File: src/rtl/mc_core_param.sv
// mc_core_param: parametrised multicycle load/store core with a ready-based
// unified memory port (wait states supported).
// Optional build macro: MC_CORE_PERF_EN adds cycle/retired-instruction counters;
// without it perf_cycles/perf_retired are tied to zero.
module mc_core_param #(
  parameter int              DW       = 16,
  parameter int              AW       = 16,
  parameter int              NREG     = 16,
  parameter logic [AW-1:0]   RESET_PC = {AW{1'b0}}
) (
  input  logic          clk,
  input  logic          rst,
  output logic          mem_req,
  output logic          mem_we,
  output logic [AW-1:0] mem_addr,
  output logic [DW-1:0] mem_wdata,
  input  logic [DW-1:0] mem_rdata,
  input  logic          mem_ready,
  output logic          halted,
  output logic [2:0]    state_dbg,
  output logic [31:0]   perf_cycles,
  output logic [31:0]   perf_retired
);

  localparam int RW = (NREG > 1) ? $clog2(NREG) : 1;
  localparam logic [AW-1:0] PC_INC = {{(AW-1){1'b0}}, 1'b1};

  localparam logic [3:0] OP_ADD  = 4'h0;
  localparam logic [3:0] OP_SUB  = 4'h1;
  localparam logic [3:0] OP_AND  = 4'h2;
  localparam logic [3:0] OP_OR   = 4'h3;
  localparam logic [3:0] OP_ADDI = 4'h4;
  localparam logic [3:0] OP_LW   = 4'h5;
  localparam logic [3:0] OP_SW   = 4'h6;
  localparam logic [3:0] OP_BEQZ = 4'h7;
  localparam logic [3:0] OP_BNEZ = 4'h8;
  localparam logic [3:0] OP_JMP  = 4'h9;
  localparam logic [3:0] OP_HALT = 4'hF;

  typedef enum logic [2:0] {
    S_FETCH  = 3'd0,
    S_DECODE = 3'd1,
    S_EXEC   = 3'd2,
    S_MEM    = 3'd3,
    S_WB     = 3'd4,
    S_HALT   = 3'd5
  } state_t;

  state_t          state_r, state_n;
  logic [AW-1:0]   pc_r, addr_hold_r, target_s;
  logic [15:0]     ir_r;
  logic [DW-1:0]   a_r, b_r, alu_out_r, mdr_r, wdata_hold_r, alu_s;
  logic [DW-1:0]   regs_r [NREG];
  logic [3:0]      op_s;
  logic [RW-1:0]   ra_s, rb_s, rc_s;
  logic            use_ra_s, taken_s;

  // Sign extension goes through a 64-bit intermediate so any legal width works.
  function automatic logic [DW-1:0] sext8_dw(input logic [7:0] v);
    logic [63:0] t;
    t = {{56{v[7]}}, v};
    return t[DW-1:0];
  endfunction

  function automatic logic [AW-1:0] sext8_aw(input logic [7:0] v);
    logic [63:0] t;
    t = {{56{v[7]}}, v};
    return t[AW-1:0];
  endfunction

  function automatic logic [AW-1:0] sext12_aw(input logic [11:0] v);
    logic [63:0] t;
    t = {{52{v[11]}}, v};
    return t[AW-1:0];
  endfunction

  assign op_s     = ir_r[15:12];
  assign ra_s     = ir_r[8 +: RW];
  assign rb_s     = ir_r[4 +: RW];
  assign rc_s     = ir_r[0 +: RW];
  assign use_ra_s = (op_s == OP_ADDI) || (op_s == OP_SW) ||
                    (op_s == OP_BEQZ) || (op_s == OP_BNEZ);

  // State register; reset returns to FETCH and abandons any open transaction.
  always_ff @(posedge clk or negedge rst) begin
    if (!rst) state_r <= S_FETCH;
    else      state_r <= state_n;
  end

  // Next-state logic; memory states wait on mem_ready.
  always_comb begin
    state_n = state_r;
    case (state_r)
      S_FETCH:  if (mem_ready) state_n = S_DECODE; else state_n = S_FETCH;
      S_DECODE: state_n = S_EXEC;
      S_EXEC: begin
        case (op_s)
          OP_ADD, OP_SUB, OP_AND, OP_OR, OP_ADDI: state_n = S_WB;
          OP_LW, OP_SW:                           state_n = S_MEM;
          OP_HALT:                                state_n = S_HALT;
          default:                                state_n = S_FETCH;
        endcase
      end
      S_MEM: begin
        if (!mem_ready)         state_n = S_MEM;
        else if (op_s == OP_SW) state_n = S_FETCH;
        else                    state_n = S_WB;
      end
      S_WB:    state_n = S_FETCH;
      S_HALT:  state_n = S_HALT;
      default: state_n = S_FETCH;
    endcase
  end

  // ALU result and branch target; LW/SW addresses are zero-extended into ALUOut.
  always_comb begin
    alu_s    = '0;
    taken_s  = 1'b0;
    target_s = pc_r;
    case (op_s)
      OP_ADD:  alu_s = a_r + b_r;
      OP_SUB:  alu_s = a_r - b_r;
      OP_AND:  alu_s = a_r & b_r;
      OP_OR:   alu_s = a_r | b_r;
      OP_ADDI: alu_s = a_r + sext8_dw(ir_r[7:0]);
      OP_LW:   alu_s[AW-1:0] = a_r[AW-1:0];
      OP_SW:   alu_s[AW-1:0] = b_r[AW-1:0];
      OP_BEQZ: begin
        taken_s  = (a_r == '0);
        target_s = pc_r + sext8_aw(ir_r[7:0]);
      end
      OP_BNEZ: begin
        taken_s  = (a_r != '0);
        target_s = pc_r + sext8_aw(ir_r[7:0]);
      end
      OP_JMP: begin
        taken_s  = 1'b1;
        target_s = pc_r + sext12_aw(ir_r[11:0]);
      end
      default: alu_s = '0;
    endcase
  end

  // Datapath registers: PC, IR, operand latches, ALUOut, MDR, register file.
  always_ff @(posedge clk or negedge rst) begin
    if (!rst) begin
      pc_r         <= RESET_PC;
      ir_r         <= 16'h0000;
      a_r          <= '0;
      b_r          <= '0;
      alu_out_r    <= '0;
      mdr_r        <= '0;
      addr_hold_r  <= '0;
      wdata_hold_r <= '0;
      for (int i = 0; i < NREG; i++) regs_r[i] <= '0;
    end else begin
      addr_hold_r  <= mem_addr;
      wdata_hold_r <= mem_wdata;
      case (state_r)
        S_FETCH: begin
          if (mem_ready) begin
            ir_r <= mem_rdata[15:0];
            pc_r <= pc_r + PC_INC;
          end
        end
        S_DECODE: begin
          a_r <= use_ra_s ? regs_r[ra_s] : regs_r[rb_s];
          b_r <= (op_s == OP_SW) ? regs_r[rb_s] : regs_r[rc_s];
        end
        S_EXEC: begin
          alu_out_r <= alu_s;
          if (taken_s) pc_r <= target_s;
        end
        S_MEM: begin
          if (mem_ready && (op_s == OP_LW)) mdr_r <= mem_rdata;
        end
        S_WB: begin
          // r0 is never written, so it keeps reading zero
          if (ra_s != '0) regs_r[ra_s] <= (op_s == OP_LW) ? mdr_r : alu_out_r;
        end
        default: ;
      endcase
    end
  end

  // Memory port; request is gated by rst so reset drops it without waiting for a clock.
  always_comb begin
    mem_req   = 1'b0;
    mem_we    = 1'b0;
    mem_addr  = addr_hold_r;
    mem_wdata = wdata_hold_r;
    if (state_r == S_FETCH) begin
      mem_req  = rst;
      mem_addr = pc_r;
    end else if (state_r == S_MEM) begin
      mem_req  = rst;
      mem_we   = rst & (op_s == OP_SW);
      mem_addr = alu_out_r[AW-1:0];
      if (op_s == OP_SW) mem_wdata = a_r;
      else               mem_wdata = wdata_hold_r;
    end else begin
      mem_req = 1'b0;
    end
  end

  assign halted    = (state_r == S_HALT);
  assign state_dbg = state_r;

`ifdef MC_CORE_PERF_EN
  logic        retire_s;
  logic [31:0] cyc_cnt_r, ret_cnt_r;

  // An instruction retires on the transition out of its final state.
  always_comb begin
    retire_s = ((state_r == S_EXEC) && ((state_n == S_FETCH) || (state_n == S_HALT))) ||
               ((state_r == S_MEM) && (state_n == S_FETCH)) ||
               (state_r == S_WB);
  end

  // Free-running performance counters, frozen once halted.
  always_ff @(posedge clk or negedge rst) begin
    if (!rst) begin
      cyc_cnt_r <= 32'd0;
      ret_cnt_r <= 32'd0;
    end else begin
      if (state_r != S_HALT) cyc_cnt_r <= cyc_cnt_r + 32'd1;
      if (retire_s)          ret_cnt_r <= ret_cnt_r + 32'd1;
    end
  end

  assign perf_cycles  = cyc_cnt_r;
  assign perf_retired = ret_cnt_r;
`else
  assign perf_cycles  = 32'd0;
  assign perf_retired = 32'd0;
`endif

endmodule

File: config.mk
export PLATFORM = ihp-sg13g2
export DESIGN_NAME = mc_core_param
export DESIGN_NICKNAME = d
export VERILOG_FILES = /design/src/rtl/mc_core_param.sv
export SDC_FILE = /design/constraint.sdc
export NUM_CORES = 1
export LEC_CHECK = 0
export CORE_MARGIN = 35
export CORE_UTILIZATION = 50
export CTS_CLUSTER_DIAMETER = 100
export CTS_CLUSTER_SIZE = 7
export DETAILED_ROUTE_END_ITERATION = 16
export DONT_BUFFER_PORTS = 1
export PLACE_DENSITY = 0.7
export SLEW_MARGIN = 20
export SYNTH_ARGS = -nofsm -noshare
export SYNTH_HDL_FRONTEND = slang
export SYNTH_SLANG_ARGS = --single-unit
File: constraint.sdc
create_clock -name clk -period 4.26 [get_ports clk]
set_input_delay 0.639 -clock clk [delete_from_list [all_inputs] [get_ports clk]]
set_output_delay 0.639 -clock clk [all_outputs]
set_load 0.01 [all_outputs]
==> results of run 1 <==
-- where the power goes --
part	switching, uW	internal [uW]
combinational	3380	3420
clock	1100	2210
sequential	949	6530
total	5430	12200
-- metrics by stage --
step / total power, uW / setup slack (ps) / cells / hold WS [ps] / cell area (um^2)
global route: 18300 / 1110 / 2461 / 303 / 44600
floorplan: 12500 / 1900 / 2498 / 261 / 42500
detailed placement: 14100 / 1620 / 2395 / 283 / 41600
global placement: 14000 / 1760 / 2395 / 273 / 41600
CTS: 17400 / 1570 / 2460 / 289 / 44600
finish: 17600 / 1520 / 2461 / 289 / 44600
-- cell families after synthesis --
group	share of synthesized area
other cells	0.000173
flops	0.432
simple gates	0.136
mux	0.204
compound gates	0.140
xor+xnor	0.0169
buf+inv	0.0714
-- worst max-delay path, stage by stage (launching register included) --
cell and delay (ps):
dfrbpq_1 170, buf_1 190, inv_2 140, nand3_1 180
a221oi_1 290, nor3_2 120, nor4_1 230, nor4_2 120
a221oi_1 210, nand2b_1 120, nand4_1 180, and2_1 140
o21ai_1 150, nand3_1 170, a21oi_2 110, xor2_1 100
-- flip-flops by register name, indices dropped and copies added (netlist names) --
name and flops:
regs_r 240, a_r 16, ir_r 16, mdr_r 16
state_dbg 3, wdata_hold_r 16, b_r 16, pc_r 16
addr_hold_r 16, alu_out_r 16
-- cell type report --
cell class	count	share of cell area
Clock buffer	65	0.0661
Inverter	45	0.00553
Multi-Input combinational cell	1656	0.468
Sequential cell	371	0.407
Tie cell	64	0.0104
Timing Repair Buffer	260	0.0427
-- how the worst max path moves through the flow --
stage,slack [ps],cells after the start,start,endpoint
final,1520,15,ir_r[0],pc_r[10]
after global routing,1110,2,rst,mem_we
after floorplan,1900,18,state_dbg[0],pc_r[13]
after global placement,1760,12,ir_r[0],b_r[9]
after CTS,1570,7,ir_r[15],mem_wdata[8]
after detailed placement,1620,14,ir_r[0],pc_r[13]
-- cells in the mapped netlist (all sizes together) --
library cell	number
mux2	103
buf	362
nor2	341
o21ai	143
nand2b	15
xor2	17
tielo	1
inv	45
mux4	176
nand2	149
and4	1
xnor2	32
dfrbpq	371
nor4	16
or3	7
nand3b	7
a21oi	383
nand3	23
nor2b	52
nor3	39
or4	2
a21o	6
or2	13
a22oi	62
a221oi	24
and2	34
and3	8
nand4	3
-- layer usage --
metal | vias up | global-route usage | wire (um)
Metal1 | 8995 | - | -
Metal2 | 9323 | 0.228 | 46500
Metal3 | 907 | 0.148 | 43100
Metal4 | 16 | 0.00341 | 6030
Metal5 | - | 0 | 102
-- cells in the final DEF, fill, tap and decap left out, types with 2 or more instances in the layout --
cell and n:
a22oi_1 62, nor2_1 338, a221oi_1 24, or4_1 2, nor2b_1 52, mux2_1 103
nand2_1 149, mux4_1 176, a21oi_1 381, nor3_1 38, nand3b_1 7, tielo 64
buf_1 259, dfrbpq_1 371, nand2b_1 15, or3_1 6, xor2_1 17, or2_1 13
o21ai_1 143, xnor2_1 32, nor4_1 15, and2_1 34, a21oi_2 2, and3_1 8
inv_1 44, nand4_1 3, nor2_2 3, nand3_1 23, buf_16 65, a21o_1 6
==> run summary, run 1 <==
outcome -> finished, violations left
failing checks -> fanout limit
Pre-antenna DRT Iters -> 5
Initial Utilization -> 0.512
post-synth cell types -> 37
Top Ports -> 121
Leak -> 2.63 uW
hold endpoint -> pc_r[15]
post-synth top area share -> 0.432
tap cells -> 0
area occupied by multi-input gates -> 0.0209 mm^2
FILL cells -> 4287
share of cells above drive strength 1 -> 0.0305
WL/cell -> 38.9 um
Mapped Cells -> 2435
clock-pin slew on the worst setup and hold paths -> 20 ps
Via density -> 7.82
Tmin final -> 2740 ps
Final Max Slew Viols -> 0
VDD IR max -> 0.00801 V
Worst Tran Pin Value -> 1410 ps
Die H -> 360 um
routability cong. -> 0.523
buffer depth of the longest clock path -> 3
MaxCap Viol Count -> 0
Final ANT Viol Nets -> 0
CTS tree -> built
Slew HR -> 0.439
CTS Root Cell -> buf_16
# rows -> 75
Area Overhead vs Synth -> 6.07%
worst r2r src -> ir_r[0]
Critical Path RT -> 4420 ps
Yosys warnings -> 1
crit path max fanout -> 8
antenna cells -> 0
Num CTS Buffers -> 62
post-synth top area cell -> dfrbpq_1
Mapped Area -> 0.0421 mm^2
Synth Register Bits -> 371
GR Util All Layers -> 0.0929
first-pass GRT wire length -> 143 mm
Startpoint Class -> flip-flop
Synth Area per Inst -> 17.3 um^2
RSZ-0062 raised after global routing -> no
worst clock skew -> 9.06 ps
Max Freq -> 365 MHz
flip-flop and latch area -> 0.0182 mm^2
worst skew pair latency -> 290 ps
R2R depth -> 15
port bufs -> 0
largest net degree at the start of global routing -> 374
hpwl dp -> 72.6 mm
vias in the first global route -> 18300
CP Class -> flip-flop to flip-flop
Core ar. -> 0.0822 mm^2
fin crit share -> 0.642
Hold WC Path Type -> flip-flop to flip-flop
Min-Delay Path Depth -> 1
Fin Setup TNS -> 0 ps
sequential share of the synthesized area -> 0.432
Nets -> 2479
H-tree Lvls -> 3
Finished Core Util -> 0.543
initial antenna violation count -> 0
PwrDens -> 395 mW/mm^2
synth top area cells -> dfrbpq_1 43%, mux4_1 16%, a21oi_1 8.2%
WP data arrival -> 2900 ps
HP Start -> pc_r[15]
DIE AREA -> 0.130 mm^2
DRC errors left -> 0
Die X -> 360 um
vias -> 19200
Post-CTS Setup Bufs -> 0
Final Hold Viols -> 0
Initial DRC Count -> 1446
Final setup viols -> 0
# resized after CTS -> 0
routed wire length -> 95.8 mm
Critical R2R Capture -> pc_r[10]
Clock Sinks -> 371
gr ovfl total -> 0
max-fanout violation count -> 1
critical path endpoint category -> flip-flop
Register-to-Register Setup Slack -> 1520 ps
hold buffer count at cts -> 0
No activity file was read; power rests on OpenSTA's default activity.
==> run 2, diff against run 1 <==
==> constraint.sdc (replaced) <==
create_clock -name clk -period 2.6 [get_ports clk]
set_input_delay 0.39 -clock clk [delete_from_list [all_inputs] [get_ports clk]]
set_output_delay 0.39 -clock clk [all_outputs]
set_load 0.01 [all_outputs]
==> run summary, run 2 (synthesized netlist as in run 1, its figures left out) <==
outcome -> finished, violations left
failing checks -> fanout limit
critical path endpoint category -> flip-flop
largest net degree at the start of global routing -> 374
VDD IR max -> 0.00933 V
dpl ws -> 109 ps
worst skew pair latency -> 290 ps
initial antenna violation count -> 0
worst clock skew -> 8.21 ps
Final ANT Viol Nets -> 0
DRC errors left -> 0
GR Util All Layers -> 0.0924
buffer depth of the longest clock path -> 3
CTS Root Cell -> buf_16
Max Freq -> 397 MHz
hold buffer count at cts -> 0
share of cells above drive strength 1 -> 0.0485
Via density -> 7.65
Final setup viols -> 0
Min-Delay Path Depth -> 1
Final Hold Viols -> 0
vias in the first global route -> 18500
Critical Path RT -> 2770 ps
gr ovfl total -> 0
tap cells -> 0
Pre-antenna DRT Iters -> 5
Slew HR -> 0.510
Die H -> 360 um
H-tree Lvls -> 3
antenna cells -> 0
routed wire length -> 95.6 mm
clock-pin slew on the worst setup and hold paths -> 30 ps
crit path max fanout -> 8
most common cell after layout, fill and taps aside -> a21oi_1
max reg flops -> 240
Hold WC Path Type -> input port to flip-flop
Top Ports -> 121
WL/cell -> 38.3 um
routability cong. -> 0.532
Clock Sinks -> 371
CTS tree -> built
MaxCap Viol Count -> 0
WP data arrival -> 2690 ps
Num CTS Buffers -> 63
Core ar. -> 0.0822 mm^2
most flop-heavy register -> regs_r
hold_ws -> 228 ps
Worst Tran Pin Value -> 1230 ps
Die X -> 360 um
Tmin final -> 2520 ps
Startpoint Class -> flip-flop
fin crit share -> 0.968
most frequent cells in the layout -> 380 x a21oi_1, 371 x dfrbpq_1, 338 x nor2_1
Area Overhead vs Synth -> 7.05%
Final Max Slew Viols -> 0
hpwl dp -> 73.1 mm
PwrDens -> 644 mW/mm^2
DIE AREA -> 0.130 mm^2
Initial Utilization -> 0.512
port bufs -> 0
PnR worst setup slack -> 83.5 ps
vias -> 19100
first-pass GRT wire length -> 143 mm
Nets -> 2513
RSZ-0062 raised after global routing -> yes
# rows -> 75
Leak -> 2.62 uW
max-fanout violation count -> 1
CP Class -> flip-flop to flip-flop
R2R depth -> 15
Initial DRC Count -> 1419
==> run 2: layout make-up <==
type	instances	area, um^2
clock inverters	1	10.9
clock buffers	66	2970
tie cells	64	464
inverters	45	247
flip-flops and latches	371	18200
fillers	4250	37200
repair buffers	293	2250
multi-input cells	1656	20900
==> run 2: power by group <==
part | switching (uW) | internal [uW] | total, uW
clock network | 1780 | 3660 | 5440
registers | 1590 | 10700 | 12300
logic | 5580 | 5710 | 11300
total | 8950 | 20100 | 29000
==> run 2: worst max-delay path, cell delays in order (launching register included) <==
cell      delay, ps
dfrbpq_1        240
or2_1           240
nor2_1          150
buf_2           150
a21oi_1          80
o21ai_1         100
a22oi_1         140
o21ai_1         220
a22oi_1         210
o21ai_1         170
nand3_1         160
a21oi_2         140
a21oi_1          90
nor3_1          130
xnor2_1         120
o21ai_1          70
==> run 2: path summary, 6_finish.rpt <==
kind | from | to | slack (ps)
min | mem_rdata[13] | mdr_r[13] | 230
min in group asynchronous | rst | regs_r[51] | 680
max reg2reg | ir_r[15] | alu_out_r[15] | 80
min reg2reg | alu_out_r[5] | alu_out_r[5] | 300
max | ir_r[15] | alu_out_r[15] | 80
max in group asynchronous | rst | mdr_r[1] | 1280
==> run 2: repair_timing <==
action / 4_1_cts / 5_1_grt
setup buffers: 0 / 3
endpoints found under the setup margin: 0 / 12
hold endpoints to repair: 0 / 0
gates resized for setup: 0 / 11
==> run 2: per-layer routing <==
metal / track usage / up-vias / routed length [um]
Metal1: - / 9063 / -
Metal2: 0.224 / 9177 / 46800
Metal3: 0.147 / 833 / 42500
Metal4: 0.00657 / 11 / 6170
Metal5: 0 / - / 96
==> run 2: through the flow <==
stage | instances | total power (uW) | setup TNS (ps) | utilization | area [um^2]
after floorplan | 2498 | 20500 | 0 | - | 42500
after global placement | 2425 | 23000 | 0 | 0.510 | 41900
after detailed placement | 2425 | 23300 | 0 | 0.510 | 41900
after CTS | 2492 | 28700 | 0 | 0.547 | 44900
after global routing | 2496 | 30200 | -95.0 | 0.548 | 45000
final | 2496 | 29000 | 0 | 0.548 | 45000
==> run 3, diff against run 2 <==
--- a/config.mk
+++ b/config.mk
@@ -6,12 +6,12 @@
 export NUM_CORES = 1
 export LEC_CHECK = 0
 export CORE_MARGIN = 35
-export CORE_UTILIZATION = 50
+export CORE_UTILIZATION = 30
 export CTS_CLUSTER_DIAMETER = 100
 export CTS_CLUSTER_SIZE = 7
 export DETAILED_ROUTE_END_ITERATION = 16
 export DONT_BUFFER_PORTS = 1
-export PLACE_DENSITY = 0.7
+export PLACE_DENSITY = 0.47
 export SLEW_MARGIN = 20
 export SYNTH_ARGS = -nofsm -noshare
 export SYNTH_HDL_FRONTEND = slang
==> run summary, run 3 (synthesized netlist as in run 1, its figures left out) <==
Final Hold Viols -> 0
CTS Root Cell -> buf_16
initial antenna violation count -> 0
Via density -> 7.44
Initial Utilization -> 0.303
worst skew pair latency -> 300 ps
Net Sw Frac -> 0.313
Top Ports -> 121
antenna cells -> 0
Core ar. -> 0.139 mm^2
outcome -> finished clean
Nets -> 2553
clock-pin slew on the worst setup and hold paths -> 30 ps
vias in the first global route -> 19000
share of cells above drive strength 1 -> 0.0461
most flop-heavy register -> regs_r
buffer depth of the longest clock path -> 3
max-fanout violation count -> 0
MaxCap Viol Count -> 0
port bufs -> 0
Slew HR -> 0.316
Worst Tran Pin Value -> 1720 ps
Area Overhead vs Synth -> 7.70%
Register-to-Register Setup Slack -> 190 ps
Final setup viols -> 0
CP Class -> flip-flop to flip-flop
Final ANT Viol Nets -> 0
sequential share of power -> 0.417
Max Freq -> 415 MHz
Clock power frac -> 0.189
WL/cell -> 42.3 um
largest net degree at the start of global routing -> 374
Die H -> 444 um
Die X -> 444 um
Clock Sinks -> 371
Num CTS Buffers -> 63
critical path endpoint category -> flip-flop
crit path max fanout -> 6
flip-flop and latch area -> 0.0182 mm^2
gr ovfl total -> 0
most common cell after layout, fill and taps aside -> a21oi_1
hpwl dp -> 81.5 mm
max reg flops -> 240
most frequent cells in the layout -> 380 x a21oi_1, 371 x dfrbpq_1, 337 x nor2_1
Critical Path RT -> 2770 ps
Startpoint Class -> flip-flop
H-tree Lvls -> 3
VDD IR max -> 0.0150 V
tap cells -> 0
WP data arrival -> 2580 ps
CTS tree -> built
routed wire length -> 107 mm
DRC errors left -> 0
Total Power -> 29300 uW
Hold WC Path Type -> input port to flip-flop
# rows -> 98
PnR worst setup slack -> 190 ps
Finished Core Util -> 0.327
Int Pwr -> 20100 uW
FILL cells -> 8897
first-pass GRT wire length -> 155 mm
Initial DRC Count -> 1146
Pre-antenna DRT Iters -> 5
GR Util All Layers -> 0.0687
worst clock skew -> 17.5 ps
dpl ws -> 167 ps
PwrDens -> 647 mW/mm^2
Sw Pwr -> 9190 uW
area occupied by multi-input gates -> 0.0209 mm^2
Leak -> 6.08 uW
combinational share of power -> 0.394
Tmin final -> 2410 ps
DIE AREA -> 0.198 mm^2
routability cong. -> 0.516
fin crit share -> 0.927
Final Max Slew Viols -> 0
vias -> 18900
Fin Setup TNS -> 0 ps
[run 3: power by group through the flow]
stage / sequential [uW] / combinational (uW) / clock [uW]
detailed placement: 12200 / 11500 / 0
finish: 12200 / 11600 / 5560
CTS: 12200 / 11500 / 5570
global route: 12500 / 12500 / 5790
global placement: 12200 / 11400 / 0
floorplan: 11400 / 9150 / 0
[run 3: through the flow]
stage	cell area, um^2	hold WS [ps]	cells
finish	45300	220	2537
global route	45300	153	2537
CTS	45200	153	2531
detailed placement	42200	289	2463
global placement	42200	288	2463
floorplan	42500	261	2498
[run 3: repair_timing]
action                                  CTS  global route
hold buffers                              0             0
setup buffers                             0             6
endpoints found under the setup margin    0            13
resized for setup                         0             8
[run 3: path summary, 6_finish.rpt]
check / to / cells after the start / start
max reg2reg: pc_r[13] / 14 / pc_r[0]
min: mdr_r[6] / 1 / mem_rdata[6]
max: pc_r[13] / 14 / pc_r[0]
max in group asynchronous: regs_r[3] / 0 / rst
min reg2reg: pc_r[15] / 1 / pc_r[15]
min in group asynchronous: wdata_hold_r[11] / 0 / rst
[run 3: critical path, cell delays in order (launching register included)]
cell      delay, ps
dfrbpq_1        240
a21o_1          150
and4_1          190
a21o_1          110
and3_1          170
nor4_1           70
nor4_2          220
a22oi_1         170
o21ai_1         120
a22oi_1          80
a21oi_1         160
a221oi_1         70
or3_2           250
mux2_1          170
xor2_1          100
[run 3: per-layer routing]
metal / up-vias / global-route usage / wire length (um)
Metal5: - / 0 / 50
Metal4: 12 / 0.00384 / 4250
Metal3: 496 / 0.115 / 49400
Metal2: 9216 / 0.161 / 53700
Metal1: 9156 / - / -
[run 3: final cells by class]
cell class	count	share of cell area
multi-input combinational	1656	0.462
sequential	371	0.401
clock buffer	66	0.0656
timing repair buffer	333	0.0555
tie	64	0.0103
inverter	45	0.00545
clock inverter	2	0.000320
